File: src/rtl/ps2_pkg.sv
// Shared types and scancode constants for the PS/2 keyboard front end:
// frame FSM states, set-2 scancodes and the key index used for held bits.
package ps2_pkg;

  typedef enum logic [1:0] {
    IDLE,
    DATA,
    PARITY,
    STOP
  } frame_state_t;

  localparam logic [7:0] SC_EXT    = 8'hE0;
  localparam logic [7:0] SC_BRK    = 8'hF0;
  localparam logic [7:0] SC_UP     = 8'h75;
  localparam logic [7:0] SC_DOWN   = 8'h72;
  localparam logic [7:0] SC_LEFT   = 8'h6B;
  localparam logic [7:0] SC_RIGHT  = 8'h74;
  localparam logic [7:0] SC_ENTER  = 8'h5A;
  localparam logic [7:0] SC_ESCAPE = 8'h76;
  localparam logic [7:0] SC_PAUSE  = 8'h4D;
  localparam logic [7:0] SC_RESET  = 8'h2D;
  localparam logic [7:0] SC_PLUS   = 8'h79;
  localparam logic [7:0] SC_MINUS  = 8'h7B;

  typedef enum logic [3:0] {
    K_UP, K_DOWN, K_LEFT, K_RIGHT,
    K_ENTER, K_ESCAPE, K_PAUSE, K_RESET, K_PLUS, K_MINUS
  } key_idx_t;

  localparam int NUM_KEYS = 10;

  // One-hot key vector for a code; the extended flag must match the key exactly.
  function automatic logic [NUM_KEYS-1:0] key_match(input logic ext, input logic [7:0] code);
    logic [NUM_KEYS-1:0] m;
    m = '0;
    if (ext) begin
      case (code)
        SC_UP:    m[K_UP]    = 1'b1;
        SC_DOWN:  m[K_DOWN]  = 1'b1;
        SC_LEFT:  m[K_LEFT]  = 1'b1;
        SC_RIGHT: m[K_RIGHT] = 1'b1;
        default:  ;
      endcase
    end else begin
      case (code)
        SC_ENTER:  m[K_ENTER]  = 1'b1;
        SC_ESCAPE: m[K_ESCAPE] = 1'b1;
        SC_PAUSE:  m[K_PAUSE]  = 1'b1;
        SC_RESET:  m[K_RESET]  = 1'b1;
        SC_PLUS:   m[K_PLUS]   = 1'b1;
        SC_MINUS:  m[K_MINUS]  = 1'b1;
        default:   ;
      endcase
    end
    return m;
  endfunction

endpackage

File: src/rtl/ps2_frame_rx.sv
// PS/2 frame receiver: pin synchronizers, clock glitch filter, 11-bit frame
// FSM with odd-parity/stop checking and an inter-edge timeout.
module ps2_frame_rx
  import ps2_pkg::*;
#(
  parameter int FILTER_LEN     = 4,
  parameter int TIMEOUT_CYCLES = 25000
) (
  input  logic       clk,
  input  logic       reset_n,
  input  logic       i_ps2_clk,
  input  logic       i_ps2_data,
  output logic       o_byte_valid,
  output logic [7:0] o_byte_data,
  output logic       o_frame_err
);

  localparam int FCW = $clog2(FILTER_LEN + 1);
  localparam int TOW = $clog2(TIMEOUT_CYCLES);

  logic           r_clk_s1, r_clk_s2, r_data_s1, r_data_s2;
  logic           r_clk_filt;
  logic [FCW-1:0] r_filt_cnt;
  logic           w_filt_flip, w_fall;

  frame_state_t   r_state, w_next_state;
  logic [7:0]     r_shift;
  logic [2:0]     r_bit_cnt;
  logic           r_parity;
  logic [TOW-1:0] r_to_cnt;
  logic           w_good, w_bad, w_timeout;
  logic           r_byte_valid, r_frame_err;
  logic [7:0]     r_byte_data;

  // NOTE: synchronizer and filter reset to 1 so leaving reset looks like an idle bus, not an edge.
  always_ff @(posedge clk) begin
    if (!reset_n) begin
      r_clk_s1   <= 1'b1;
      r_clk_s2   <= 1'b1;
      r_data_s1  <= 1'b1;
      r_data_s2  <= 1'b1;
      r_clk_filt <= 1'b1;
      r_filt_cnt <= '0;
    end else begin
      r_clk_s1  <= i_ps2_clk;
      r_clk_s2  <= r_clk_s1;
      r_data_s1 <= i_ps2_data;
      r_data_s2 <= r_data_s1;
      if (r_clk_s2 == r_clk_filt) begin
        r_filt_cnt <= '0;
      end else if (w_filt_flip) begin
        r_clk_filt <= r_clk_s2;
        r_filt_cnt <= '0;
      end else begin
        r_filt_cnt <= r_filt_cnt + 1'b1;
      end
    end
  end

  assign w_filt_flip = (r_clk_s2 != r_clk_filt) && (r_filt_cnt == FCW'(FILTER_LEN - 1));
  assign w_fall      = w_filt_flip && r_clk_filt;

  // NOTE: non-blocking assignments for every register so all flops sample pre-edge values.
  always_ff @(posedge clk) begin
    if (!reset_n) r_state <= IDLE;
    else          r_state <= w_next_state;
  end

  // NOTE: every output of this block gets a default first, so no latch is inferred.
  always_comb begin
    w_next_state = r_state;
    w_good       = 1'b0;
    w_bad        = 1'b0;
    w_timeout    = (r_state != IDLE) && !w_fall && (r_to_cnt == TOW'(TIMEOUT_CYCLES - 1));
    case (r_state)
      IDLE:    if (w_fall && !r_data_s2) w_next_state = DATA;
      DATA:    if (w_fall && r_bit_cnt == 3'd7) w_next_state = PARITY;
      PARITY:  if (w_fall) w_next_state = STOP;
      STOP: begin
        if (w_fall) begin
          w_next_state = IDLE;
          if (r_data_s2 && (^{r_shift, r_parity})) w_good = 1'b1;
          else                                     w_bad  = 1'b1;
        end
      end
      default: w_next_state = IDLE;
    endcase
    if (w_timeout) w_next_state = IDLE;
  end

  always_ff @(posedge clk) begin
    if (!reset_n) begin
      r_shift      <= '0;
      r_bit_cnt    <= '0;
      r_parity     <= 1'b0;
      r_to_cnt     <= '0;
      r_byte_valid <= 1'b0;
      r_frame_err  <= 1'b0;
      r_byte_data  <= '0;
    end else begin
      r_byte_valid <= w_good;
      r_frame_err  <= w_bad | w_timeout;
      if (w_good) r_byte_data <= r_shift;
      if (r_state == IDLE || w_fall) r_to_cnt <= '0;
      else                           r_to_cnt <= r_to_cnt + 1'b1;
      if (w_fall) begin
        case (r_state)
          IDLE:    r_bit_cnt <= '0;
          DATA: begin
            r_shift   <= {r_data_s2, r_shift[7:1]};
            r_bit_cnt <= r_bit_cnt + 1'b1;
          end
          PARITY:  r_parity <= r_data_s2;
          default: ;
        endcase
      end
    end
  end

  assign o_byte_valid = r_byte_valid;
  assign o_frame_err  = r_frame_err;
  assign o_byte_data  = r_byte_data;

endmodule

File: src/rtl/ps2_key_decoder.sv
// PS/2 keyboard to game-control decoder: E0/F0 prefix tracking, key matching,
// held levels for arrows and press pulses for the command keys.
module ps2_key_decoder
  import ps2_pkg::*;
#(
  parameter int FILTER_LEN     = 4,
  parameter int TIMEOUT_CYCLES = 25000
) (
  input  logic       clk,
  input  logic       reset_n,
  input  logic       PS2_CLK,
  input  logic       PS2_DATA,
  output logic       up,
  output logic       down,
  output logic       left,
  output logic       right,
  output logic       enter,
  output logic       escape,
  output logic       pause,
  output logic       reset,
  output logic       plus,
  output logic       minus,
  output logic       frame_err,
  output logic       byte_valid,
  output logic [7:0] byte_data
);

  logic                w_byte_valid, w_frame_err;
  logic [7:0]          w_byte_data;
  logic [NUM_KEYS-1:0] w_match;
  logic                r_ext, r_brk;
  logic [NUM_KEYS-1:0] r_held, r_pulse;

  ps2_frame_rx #(
    .FILTER_LEN    (FILTER_LEN),
    .TIMEOUT_CYCLES(TIMEOUT_CYCLES)
  ) u_rx (
    .clk         (clk),
    .reset_n     (reset_n),
    .i_ps2_clk   (PS2_CLK),
    .i_ps2_data  (PS2_DATA),
    .o_byte_valid(w_byte_valid),
    .o_byte_data (w_byte_data),
    .o_frame_err (w_frame_err)
  );

  assign w_match = key_match(r_ext, w_byte_data);

  // Pulses fire only on a held 0->1 edge, so typematic repeats stay silent.
  always_ff @(posedge clk) begin
    if (!reset_n) begin
      r_ext   <= 1'b0;
      r_brk   <= 1'b0;
      r_held  <= '0;
      r_pulse <= '0;
    end else begin
      r_pulse <= '0;
      if (w_frame_err) begin
        r_ext <= 1'b0;
        r_brk <= 1'b0;
      end else if (w_byte_valid) begin
        if (w_byte_data == SC_EXT) begin
          r_ext <= 1'b1;
        end else if (w_byte_data == SC_BRK) begin
          r_brk <= 1'b1;
        end else begin
          r_ext <= 1'b0;
          r_brk <= 1'b0;
          if (r_brk) begin
            r_held <= r_held & ~w_match;
          end else begin
            r_held  <= r_held | w_match;
            r_pulse <= w_match & ~r_held;
          end
        end
      end
    end
  end

  assign up         = r_held[K_UP];
  assign down       = r_held[K_DOWN];
  assign left       = r_held[K_LEFT];
  assign right      = r_held[K_RIGHT];
  assign enter      = r_pulse[K_ENTER];
  assign escape     = r_pulse[K_ESCAPE];
  assign pause      = r_pulse[K_PAUSE];
  assign reset      = r_pulse[K_RESET];
  assign plus       = r_pulse[K_PLUS];
  assign minus      = r_pulse[K_MINUS];
  assign frame_err  = w_frame_err;
  assign byte_valid = w_byte_valid;
  assign byte_data  = w_byte_data;

endmodule

File: config.mk
export PLATFORM = asap7
export DESIGN_NAME = ps2_key_decoder
export DESIGN_NICKNAME = d
export VERILOG_FILES = /design/src/rtl/ps2_pkg.sv /design/src/rtl/ps2_frame_rx.sv /design/src/rtl/ps2_key_decoder.sv
export SDC_FILE = /design/constraint.sdc
export NUM_CORES = 1
export LEC_CHECK = 0
export BUFFER_PORTS_ARGS = -buffer_cell BUFx2_ASAP7_75t_R
export CAP_MARGIN = 30
export CORE_ASPECT_RATIO = 1.1
export CORE_MARGIN = 1
export CORE_UTILIZATION = 30
export CORNER = WC
export CTS_CLUSTER_DIAMETER = 8
export DETAILED_ROUTE_END_ITERATION = 7
export GPL_ROUTABILITY_DRIVEN = 0
export PLACE_DENSITY_LB_ADDON = 0.2
export SETUP_SLACK_MARGIN = 20.0
export SYNTH_ARGS = -nofsm -noshare
export SYNTH_HDL_FRONTEND = slang
export SYNTH_SLANG_ARGS = --single-unit
File: constraint.sdc
# times in ps, capacitances in fF
create_clock -name clk -period 1101 [get_ports clk]
set_input_delay 275.25 -clock clk [delete_from_list [all_inputs] [get_ports clk]]
set_output_delay 275.25 -clock clk [all_outputs]
set_load 1 [all_outputs]
==> results.txt, run 1 <==
Crit path DAT -> 677 ps
PwrDens -> 2210 nW/µm²
CTS tree -> done
Syn Inst Count -> 335
Setup Crit Path Kind -> primary input to flip-flop
Setup Viol. Count Final -> 0
Cell Area, Synth -> 43.5 µm²
Number of routed nets with antenna violations -> 0
Period utilization -> 55.3%
RSZ-0062 raised after global routing -> no
Pin count of the biggest net entering global routing -> 33
Routed len/inst -> 1.61 µm
Site Rows -> 46
P_leak -> 0.628 µW
Post-CTS sizing -> 0
Fmax -> 1.64 GHz
Fill count -> 670
Crit path max-delay family -> buffers and inverters
Clock sink total -> 65
Final TNS setup -> 0 ps
Power, Total -> 107 µW
Final min period -> 609 ps
Port bufs -> 23
Critical Path Sink Type -> flip-flop
Fraction of layout cells with a size suffix above 1 -> 26.1%
P&R area growth vs syn -> 10.8%
Worst Clk Skew -> 6.27 ps
Total die area -> 197 µm²
Post-route insts no fill -> 440
Die Wd -> 13.5 µm
Core ar. -> 142 µm²
Max transition margin -> 29.7%
Worst Hold Class -> flip-flop to flip-flop
Hold Buf Count CTS -> 0
Synth Warn # -> 1
Starting DRC count in detailed routing -> 49
Die Y -> 14.6 µm
Syn_nets -> 339
Gr usage total -> 4.75%
Pin slew with the least headroom to its limit -> 225 ps
Initial Utilization -> 30.6%
Synth unique cells -> 22
GR Overflow Total -> 0
CTS H-tree lvls -> 3
Layout Nets -> 347
DR pass1 iterations -> 4
Setup Buffers After CTS -> 0
CTS Root Cell -> BUFx4
Final worst setup slack -> 492 ps
Synth Area per Inst -> 0.130 µm²
Vias/cell -> 6.10
Worst VDD drop -> 0.831 mV
Hpwl dp -> 504 µm
Final Max Tran Viols -> 0
Final Util -> 33.9%
Cell Chain, Critical Path -> BUFx2 -> INVx1 -> NOR2x1 -> AND3x1
Placed cells -> 424
CP max stage cell -> INVx1
Post-Place Worst Slack -> 390 ps
Post-synthesis sequential area ratio -> 43.6%
Clock buffer depth -> 2
Clk pin slew, worst setup/hold paths -> 34 ps
Num CTS Buffers -> 9
# diodes -> 0
CP required -> 1169 ps
Routed via count -> 2684
CP max FO -> 32
IO Pins -> 24
Max Cap Viol -> 0
Routed Wire Length -> 709 µm
First-pass GRT wire length -> 1.19 mm
DRC -> 0
Status -> finished, final reports clean
Max stage delay on crit path -> 131 ps
Buf/Inv on CP -> 2
Clk Latency, worst-skew pair -> 92 ps
Seq cells post-synth -> 65
Fin. Hold Viols -> 0
Worst setup SP type -> primary input
Vias in the first global route -> 2557
cell type report:
type	instances	area, µm²	share of cell area, %
clock buffer	12	1.91	3.96
clock inverter	4	0.335	0.695
inverter	49	2.14	4.44
multi-input combinational	195	20.5	42.6
sequential	65	19.0	39.3
tap	92	2.68	5.56
timing repair buffer	23	1.68	3.48
per-stage QoR:
step	hold WS (ps)	cell area (µm²)
floorplan	67.4	43.5
global placement	67.9	46.0
detailed placement	68.3	46.0
CTS	68.4	48.2
global route	70.2	48.2
finish	68.1	48.2
routing by layer:
metal	track usage, %	up-vias	wire, µm
M2	10.5	1426	312
M4	1.59	26	37
M1	-	1146	-
M5	2.33	2	25
M7	0	-	0
M3	8.95	84	333
M6	0	0	0
cell usage in the layout (no fill, tap or decap):
| cell | netlist | final |
|---|---|---|
| OR3x1 | 20 | 20 |
| INVx3 | 0 | 3 |
| XNOR2x2 | 9 | 9 |
| AOI21x1 | 1 | 1 |
| OA21x2 | 7 | 7 |
| BUFx24 | 0 | 2 |
| AND4x1 | 14 | 14 |
| NOR2x1 | 8 | 8 |
| OR5x1 | 5 | 5 |
| XOR2x2 | 7 | 7 |
| INVx6 | 0 | 1 |
| BUFx4 | 0 | 9 |
| OAI21x1 | 11 | 11 |
| AO21x1 | 5 | 5 |
| NOR3x1 | 1 | 1 |
| DFFHQNx1 | 65 | 65 |
| AND2x2 | 8 | 8 |
| INVx1 | 49 | 49 |
| BUFx2 | 26 | 23 |
| OR4x1 | 16 | 16 |
| AND3x1 | 26 | 26 |
| BUFx4f | 0 | 1 |
| OA211x2 | 16 | 16 |
| OR2x2 | 5 | 5 |
| AND5x1 | 1 | 1 |
| AOI211x1 | 8 | 8 |
| NAND2x1 | 27 | 27 |
cells in the mapped netlist (all sizes together):
master | number | share of area [%]
OR4 | 16 | 3.8
OAI21 | 11 | 2.9
AND4 | 14 | 3.3
INV | 49 | 4.9
NOR2 | 8 | 1.6
NOR3 | 1 | 0.37
NAND2 | 27 | 5.4
OR3 | 20 | 4.0
OA21 | 7 | 1.6
DFFHQN | 65 | 44
AND2 | 8 | 1.6
BUF | 26 | 4.4
OR2 | 5 | 1.0
AND5 | 1 | 0.27
AOI211 | 8 | 3.2
XOR2 | 7 | 2.6
OA211 | 16 | 4.3
AND3 | 26 | 5.2
OR5 | 5 | 1.3
AOI21 | 1 | 0.27
AO21 | 5 | 1.0
XNOR2 | 9 | 3.3
path summary, 6_finish.rpt:
path | end | start | slack (ps) | depth (start not counted)
setup / recovery | u_rx.r_to_cnt[3] | reset_n | 492 | 4
hold / removal | u_rx.r_clk_s2 | u_rx.r_clk_s1 | 68 | 1
setup reg to reg | u_rx.r_to_cnt[14] | u_rx.r_to_cnt[0] | 556 | 6
hold reg to reg | u_rx.r_clk_s2 | u_rx.r_clk_s1 | 68 | 1
logic make-up after synthesis:
group / after synthesis / synth area share (%)
and+or+nand+nor: 131 / 27.9
DFF: 65 / 43.6
AOI/OAI and AO/OA: 48 / 13.4
buffers and inverters: 75 / 9.28
xor gates and xnor gates: 16 / 5.90
registers in the layout, summed over array words and instances (netlist names), 2 cells and up:
register / cells
u_rx.r_filt_cnt: 3
u_rx.o_byte_data: 8
u_rx.r_state: 2
r_held: 10
r_pulse: 6
u_rx.r_bit_cnt: 3
u_rx.r_to_cnt: 15
u_rx.r_shift: 8
power by group:
group,leakage [µW],switching (µW),internal [µW]
Clock,0.0418,21.4,28.4
Combinational,0.419,0.880,0.355
Sequential,0.167,0.138,54.9
Total,0.628,22.4,83.7
Note: power is estimated with default switching activity, not from simulation.
==> run 2: changes to the inputs <==
--- a/config.mk
+++ b/config.mk
@@ -5,6 +5,7 @@
 export SDC_FILE = /design/constraint.sdc
 export NUM_CORES = 1
 export LEC_CHECK = 0
+export ABC_AREA = 1
 export BUFFER_PORTS_ARGS = -buffer_cell BUFx2_ASAP7_75t_R
 export CAP_MARGIN = 30
 export CORE_ASPECT_RATIO = 1.1
==> constraint.sdc (replaced) <==
# times in ps, capacitances in fF
create_clock -name clk -period 500 [get_ports clk]
set_input_delay 125 -clock clk [delete_from_list [all_inputs] [get_ports clk]]
set_output_delay 125 -clock clk [all_outputs]
set_load 1 [all_outputs]
==> results.txt, run 2 <==
Worst hold start -> u_rx.r_clk_s1
Post-synthesis sequential area ratio -> 38.6% (-5.0 points)
Setup Crit Path Kind -> flip-flop to flip-flop
Routed Wire Length -> 766 µm (+8.0%)
P&R area growth vs syn -> 11.3%
Biggest regs -> u_rx.r_to_cnt x15, r_held x10
Crit path DAT -> 533 ps (-145 ps)
Die Wd -> 14.2 µm (+5.3%)
Critical Path Sink Type -> flip-flop
Final worst setup slack -> 51.1 ps (-441 ps)
CTS H-tree lvls -> 3 (unchanged)
DRC -> 0 (unchanged)
Clock sink total -> 65 (unchanged)
Post-Place Worst Slack -> 56.4 ps (-334 ps)
Async SR Flop Fraction -> 0% (unchanged)
Reg area -> 19.0 µm² (unchanged)
Final Max Tran Viols -> 0 (unchanged)
Number of routed nets with antenna violations -> 0 (unchanged)
Largest register by flop count -> u_rx.r_to_cnt
Routed via count -> 2961 (+10%)
Final min period -> 449 ps
Final Util -> 34.0% (+0.074 points)
Pin count of the biggest net entering global routing -> 34 (+3.0%)
CP max FO -> 21 (-34%)
Max Cap Viol -> 0 (unchanged)
Syn_nets -> 392 (+16%)
Min-Delay Path Depth -> 1 (unchanged)
RSZ-0062 raised after global routing -> no
Clk Latency, worst-skew pair -> 91 ps (about the same)
Post-CTS sizing -> 0 (unchanged)
Port bufs -> 23 (unchanged)
Reg2Reg Depth -> 7 (+1)
Share of the synthesized area in the top cell type -> 38.6% (-5.0 points)
Top post-synthesis cells by area -> DFFHQNx1, AOI21x1, NAND3x1, NOR2x1, AND3x1
Status -> finished, final reports clean
Setup Viol. Count Final -> 0 (unchanged)
Hold Buf Count CTS -> 0 (unchanged)
Die Y -> 15.4 µm (+5.4%)
Worst VDD drop -> 0.997 mV (+20%)
IO Pins -> 24 (unchanged)
DR pass1 iterations -> 2 (-2)
Worst Clk Skew -> 6.36 ps (+0.0833 ps)
Period utilization -> 89.8%
# diodes -> 0 (unchanged)
Fill count -> 796 (+19%)
DR WL M4 -> 33 µm (-11%)
P_leak -> 0.685 µW (+9.2%)
Placed Instance Area -> 53.0 µm² (+15%)
Fmax -> 2.23 GHz
Max reg flops -> 15 (unchanged)
Hpwl dp -> 585 µm (+16%)
Site Rows -> 49 (+6.5%)
Setup Buffers After CTS -> 0 (unchanged)
Vias/cell -> 5.74 (-5.9%)
CTS tree -> done
Seq cells post-synth -> 65 (unchanged)
Layout Cell Area excl Fill -> 54.6 µm² (+13%)
Layout Nets -> 417 (+20%)
Routed len/inst -> 1.48 µm (-7.9%)
Worst Hold Class -> flip-flop to flip-flop
Count leader, synth -> DFFHQNx1
Clock buffer depth -> 2 (unchanged)
Core ar. -> 161 µm² (+13%)
Gr usage total -> 4.66% (-0.092 points)
Cell Area, Synth -> 49.1 µm² (+13%)
Pin slew with the least headroom to its limit -> 156 ps (-69.1 ps)
Worst setup SP type -> flip-flop
Commonest non-fill, non-tap cell in the layout -> DFFHQNx1
Routed length on M2 -> 331 µm (+6.1%)
Final TNS setup -> 0 ps (unchanged)
Multi-input logic area -> 26.2 µm² (+27%)
Initial Utilization -> 30.5% (-0.060 points)
Reg2reg end -> r_pulse[4]
Post-synth top cells -> DFFHQNx1, INVx1, AOI21x1, NOR2x1, AND3x1
Num CTS Buffers -> 9 (unchanged)
R2r setup slk -> 51 ps (-505 ps)
GR Overflow Total -> 0 (unchanged)
Top cell type by total area after synthesis -> DFFHQNx1
Routed wl M3 -> 368 µm (+11%)
Vias in the first global route -> 2914 (+14%)
Worst r2r src -> u_rx.o_byte_data[0]
Starting DRC count in detailed routing -> 63 (+29%)
Clk pin slew, worst setup/hold paths -> 32 ps (-2 ps)
First-pass GRT wire length -> 1.30 mm (+8.9%)
Syn Inst Count -> 388 (+16%)
Max transition margin -> 51.3% (+22 points)
CTS Root Cell -> BUFx4
Post-synth top flop -> DFFHQNx1
Hold Crit Endpoint -> u_rx.r_clk_s2
Synth unique cells -> 31 (+41%)
CP required -> 584 ps (-585 ps)
PwrDens -> 3890 nW/µm² (+76%)
Fraction of layout cells with a size suffix above 1 -> 23.0% (-3.2 points)
Most frequent cells in the layout -> DFFHQNx1, INVx1, AOI21x1
Synth Warn # -> 1 (unchanged)
Fin. Hold Viols -> 0 (unchanged)
Synth Area per Inst -> 0.127 µm² (-2.6%)
Power, Total -> 213 µW (+99%)
Total die area -> 219 µm² (+11%)
-- run 2: cell count changes in the layout (fill, tap and decap cells not counted), sizes merged, moves of 10 or more --
cell   before  now
AND2        8   19
NOR2        8   33
NAND3       0   21
OR3        20    2
AOI21       1   37
OA211      16    3
AO21        5   28
INV        53   63
OR4        16    3
-- run 2: how the worst max path moves through the flow --
stage | from | to | slack, ps | depth (start not counted)
2_1_floorplan | u_rx.r_shift[6] | u_rx.o_byte_data[0] | 99 | 7
5_1_grt | u_rx.o_byte_data[0] | r_pulse[6] | 32 | 7
3_5_place_dp | u_rx.o_byte_data[0] | r_pulse[6] | 56 | 7
3_3_place_gp | u_rx.r_shift[6] | u_rx.o_byte_valid | 63 | 6
6_report | u_rx.o_byte_data[0] | r_pulse[4] | 51 | 7
4_1_cts | u_rx.o_byte_data[0] | r_pulse[6] | 49 | 7
-- run 2: worst max-delay path, cell delays in order (launching register included) --
cell and delay [ps]:
DFFHQNx1 101, AND2x2 41, AND3x1 47, AND3x2 55, NOR3x1 19, BUFx3 62
NAND3x1 79, NOR2x1 31
-- run 2: kinds of logic after synthesis --
logic type / synth area share [%]
and+or+nand+nor: 30.6
AOI/OAI and AO/OA: 19.4
buffers and inverters: 8.11
DFF: 38.6
xor gates and xnor gates: 3.30
-- run 2: area by class of cell --
type / instances / area share [%]
Tap cell: 98 / 5.23
Inverter: 62 / 5.26
Sequential cell: 65 / 34.7
Timing Repair Buffer: 28 / 3.84
Multi-Input combinational cell: 247 / 47.9
Clock inverter: 1 / 0.133
Clock buffer: 15 / 2.96
-- run 2: layer usage --
layer	up-vias	global-route usage, %	part of all wire [%]
M1	1310	-	-
M2	1557	10.2	43
M3	64	8.78	48
M4	30	1.39	4.3
M5	0	2.57	4.3
M6	0	0	0
M7	-	0	0
-- run 2: metrics by stage --
stage / hold slack (ps) / cells
3_3_place_gp: 68.0 / 500
6_report: 67.9 / 516
4_1_cts: 64.4 / 516
2_1_floorplan: 67.4 / 388
3_5_place_dp: 67.9 / 500
5_1_grt: 61.2 / 516
-- run 2: report_power, final --
group	switching [µW]	internal, µW
Clock	42.2	43.9
Sequential	0.357	121
Combinational	2.82	1.56
Total	45.4	167
==> run 3: changes to the inputs <==
==> constraint.sdc (replaced) <==
# times in ps, capacitances in fF
create_clock -name clk -period 570 [get_ports clk]
set_input_delay 142.5 -clock clk [delete_from_list [all_inputs] [get_ports clk]]
set_output_delay 142.5 -clock clk [all_outputs]
set_load 1 [all_outputs]
==> results.txt, run 3 (synthesis results as in run 2) <==
Status -> finished, final reports clean
Max stage delay on crit path -> 101 ps (about the same)
Hold Crit Endpoint -> u_rx.r_data_s2
Final worst setup slack -> 89.5 ps (+38.4 ps)
Biggest regs -> u_rx.r_to_cnt x15, r_held x10
Final TNS setup -> 0 ps (unchanged)
Site Rows -> 49 (unchanged)
P_leak -> 0.673 µW (-1.7%)
Worst Clk Skew -> 6.34 ps (-0.0127 ps)
Initial Utilization -> 30.5% (unchanged)
Vias in the first global route -> 2916 (+0.069%)
CP max FO -> 21 (unchanged)
Layout Nets -> 414 (-0.72%)
DRC -> 0 (unchanged)
Pin count of the biggest net entering global routing -> 34 (unchanged)
Clock sink total -> 65 (unchanged)
Crit path max-delay family -> simple AND/OR/NAND/NOR gates
Max Cap Viol -> 0 (unchanged)
CTS H-tree lvls -> 3 (unchanged)
RSZ-0062 raised after global routing -> no
Setup Crit Path Kind -> flip-flop to flip-flop
Core ar. -> 161 µm² (unchanged)
Commonest non-fill, non-tap cell in the layout -> DFFHQNx1
Fraction of layout cells with a size suffix above 1 -> 22.4% (-0.56 points)
# diodes -> 0 (unchanged)
Pin slew with the least headroom to its limit -> 240 ps (+84.5 ps)
Period utilization -> 84.3% (-5.5 points)
Largest register by flop count -> u_rx.r_to_cnt
Gr usage total -> 4.60% (-0.061 points)
Cell Chain, Critical Path -> AND2x2 -> AND3x1 -> AND3x2 -> NOR3x1 -> BUFx2 -> NAND3x1 -> NOR2x1
CP required -> 653 ps (+69 ps)
P&R area growth vs syn -> 10.4%
Worst Hold Class -> flip-flop to flip-flop
DR pass1 iterations -> 3 (+1)
Critical Path Sink Type -> flip-flop
Total die area -> 219 µm² (unchanged)
Max reg flops -> 15 (unchanged)
IO Pins -> 24 (unchanged)
CP max stage cell -> DFFHQNx1
CTS Root Cell -> BUFx4
Reg2reg end -> r_pulse[6]
Setup Viol. Count Final -> 0 (unchanged)
Crit path DAT -> 564 ps (+31 ps)
Starting DRC count in detailed routing -> 25 (-60%)
Port bufs -> 23 (unchanged)
Clk Latency, worst-skew pair -> 91 ps (about the same)
GR Overflow Total -> 0 (unchanged)
Worst setup SP type -> flip-flop
Die Wd -> 14.2 µm (unchanged)
First-pass GRT wire length -> 1.29 mm (-0.77%)
Max transition margin -> 24.9% (-26 points)
Worst hold start -> u_rx.r_data_s1
Reg2Reg Depth -> 7 (unchanged)
Num CTS Buffers -> 9 (unchanged)
Worst VDD drop -> 0.891 mV (-11%)
Worst hold slack -> 69.0 ps (+1.14 ps)
Vias/cell -> 5.88 (+2.6%)
Number of cells on the critical path -> 7 (unchanged)
Clock buffer depth -> 2 (unchanged)
Min-Delay Path Depth -> 1 (unchanged)
Hold Buf Count CTS -> 0 (unchanged)
CTS tree -> done
Routed Wire Length -> 763 µm (-0.39%)
Fin. Hold Viols -> 0 (unchanged)
PwrDens -> 3320 nW/µm² (-15%)
Die Y -> 15.4 µm (unchanged)
Final min period -> 480 ps (+31.6 ps)
Routed len/inst -> 1.49 µm (+0.19%)
Post-Place Worst Slack -> 93.2 ps (+36.7 ps)
Hpwl dp -> 578 µm (-1.2%)
Post-CTS sizing -> 0 (unchanged)
Final Max Tran Viols -> 0 (unchanged)
Power, Total -> 180 µW (-15%)
Setup Buffers After CTS -> 0 (unchanged)
Number of routed nets with antenna violations -> 0 (unchanged)
Routed via count -> 3019 (+2.0%)
Placed cells -> 497 (-0.60%)
R2r setup slk -> 90 ps (+38 ps)
Most frequent cells in the layout -> DFFHQNx1, INVx1, AOI21x1
Buf/Inv on CP -> 1 (unchanged)
Clk pin slew, worst setup/hold paths -> 32 ps (about the same)
Fmax -> 2.08 GHz (-6.6%)
Post-route insts no fill -> 513 (-0.58%)
Worst r2r src -> u_rx.o_byte_data[0]
-- run 3: final cells by class --
cell class / count / area [µm²]
Inverter: 62 / 2.87
Sequential cell: 65 / 19.0
Clock buffer: 14 / 1.37
Clock inverter: 2 / 0.146
Multi-Input combinational cell: 247 / 26.2
Tap cell: 98 / 2.86
Fill cell: 785 / 107
Timing Repair Buffer: 25 / 1.84
-- run 3: per-layer routing --
| layer | global-route usage, % | wire length, µm |
|---|---|---|
| M2 | 9.95 | 324 |
| M3 | 8.73 | 373 |
| M4 | 1.50 | 34 |
| M5 | 2.42 | 30 |
| M6 | 0 | 0 |
| M7 | 0 | 0 |
-- run 3: worst max path at each step --
stage	from	endpoint
4_1_cts	u_rx.o_byte_data[0]	r_pulse[6]
5_1_grt	u_rx.o_byte_data[0]	r_pulse[6]
3_5_place_dp	u_rx.o_byte_data[0]	r_pulse[6]
3_3_place_gp	u_rx.o_byte_data[0]	r_pulse[5]
6_report	u_rx.o_byte_data[0]	r_pulse[6]
2_1_floorplan	u_rx.r_shift[6]	u_rx.o_byte_data[0]
-- run 3: metrics by stage --
stage               utilization, %  area [µm²]
floorplan                        -        49.1
global placement              32.8        52.7
detailed placement            32.8        52.7
CTS                           33.7        54.2
global route                  33.7        54.2
finish                        33.7        54.2
-- run 3: worst register-to-register path: cells and delay by family (launching register included) --
kind / cells / stage delay, ps
flip-flops: 1 / 101
buffers and inverters: 1 / 82
AND/OR/NAND/NOR: 6 / 290
-- run 3: report_power, final --
group	switching (µW)	total, µW	internal (µW)
Sequential	0.319	107	106
Clock	36.8	69.0	32.2
Combinational	2.43	4.27	1.36
Total	39.5	180	140
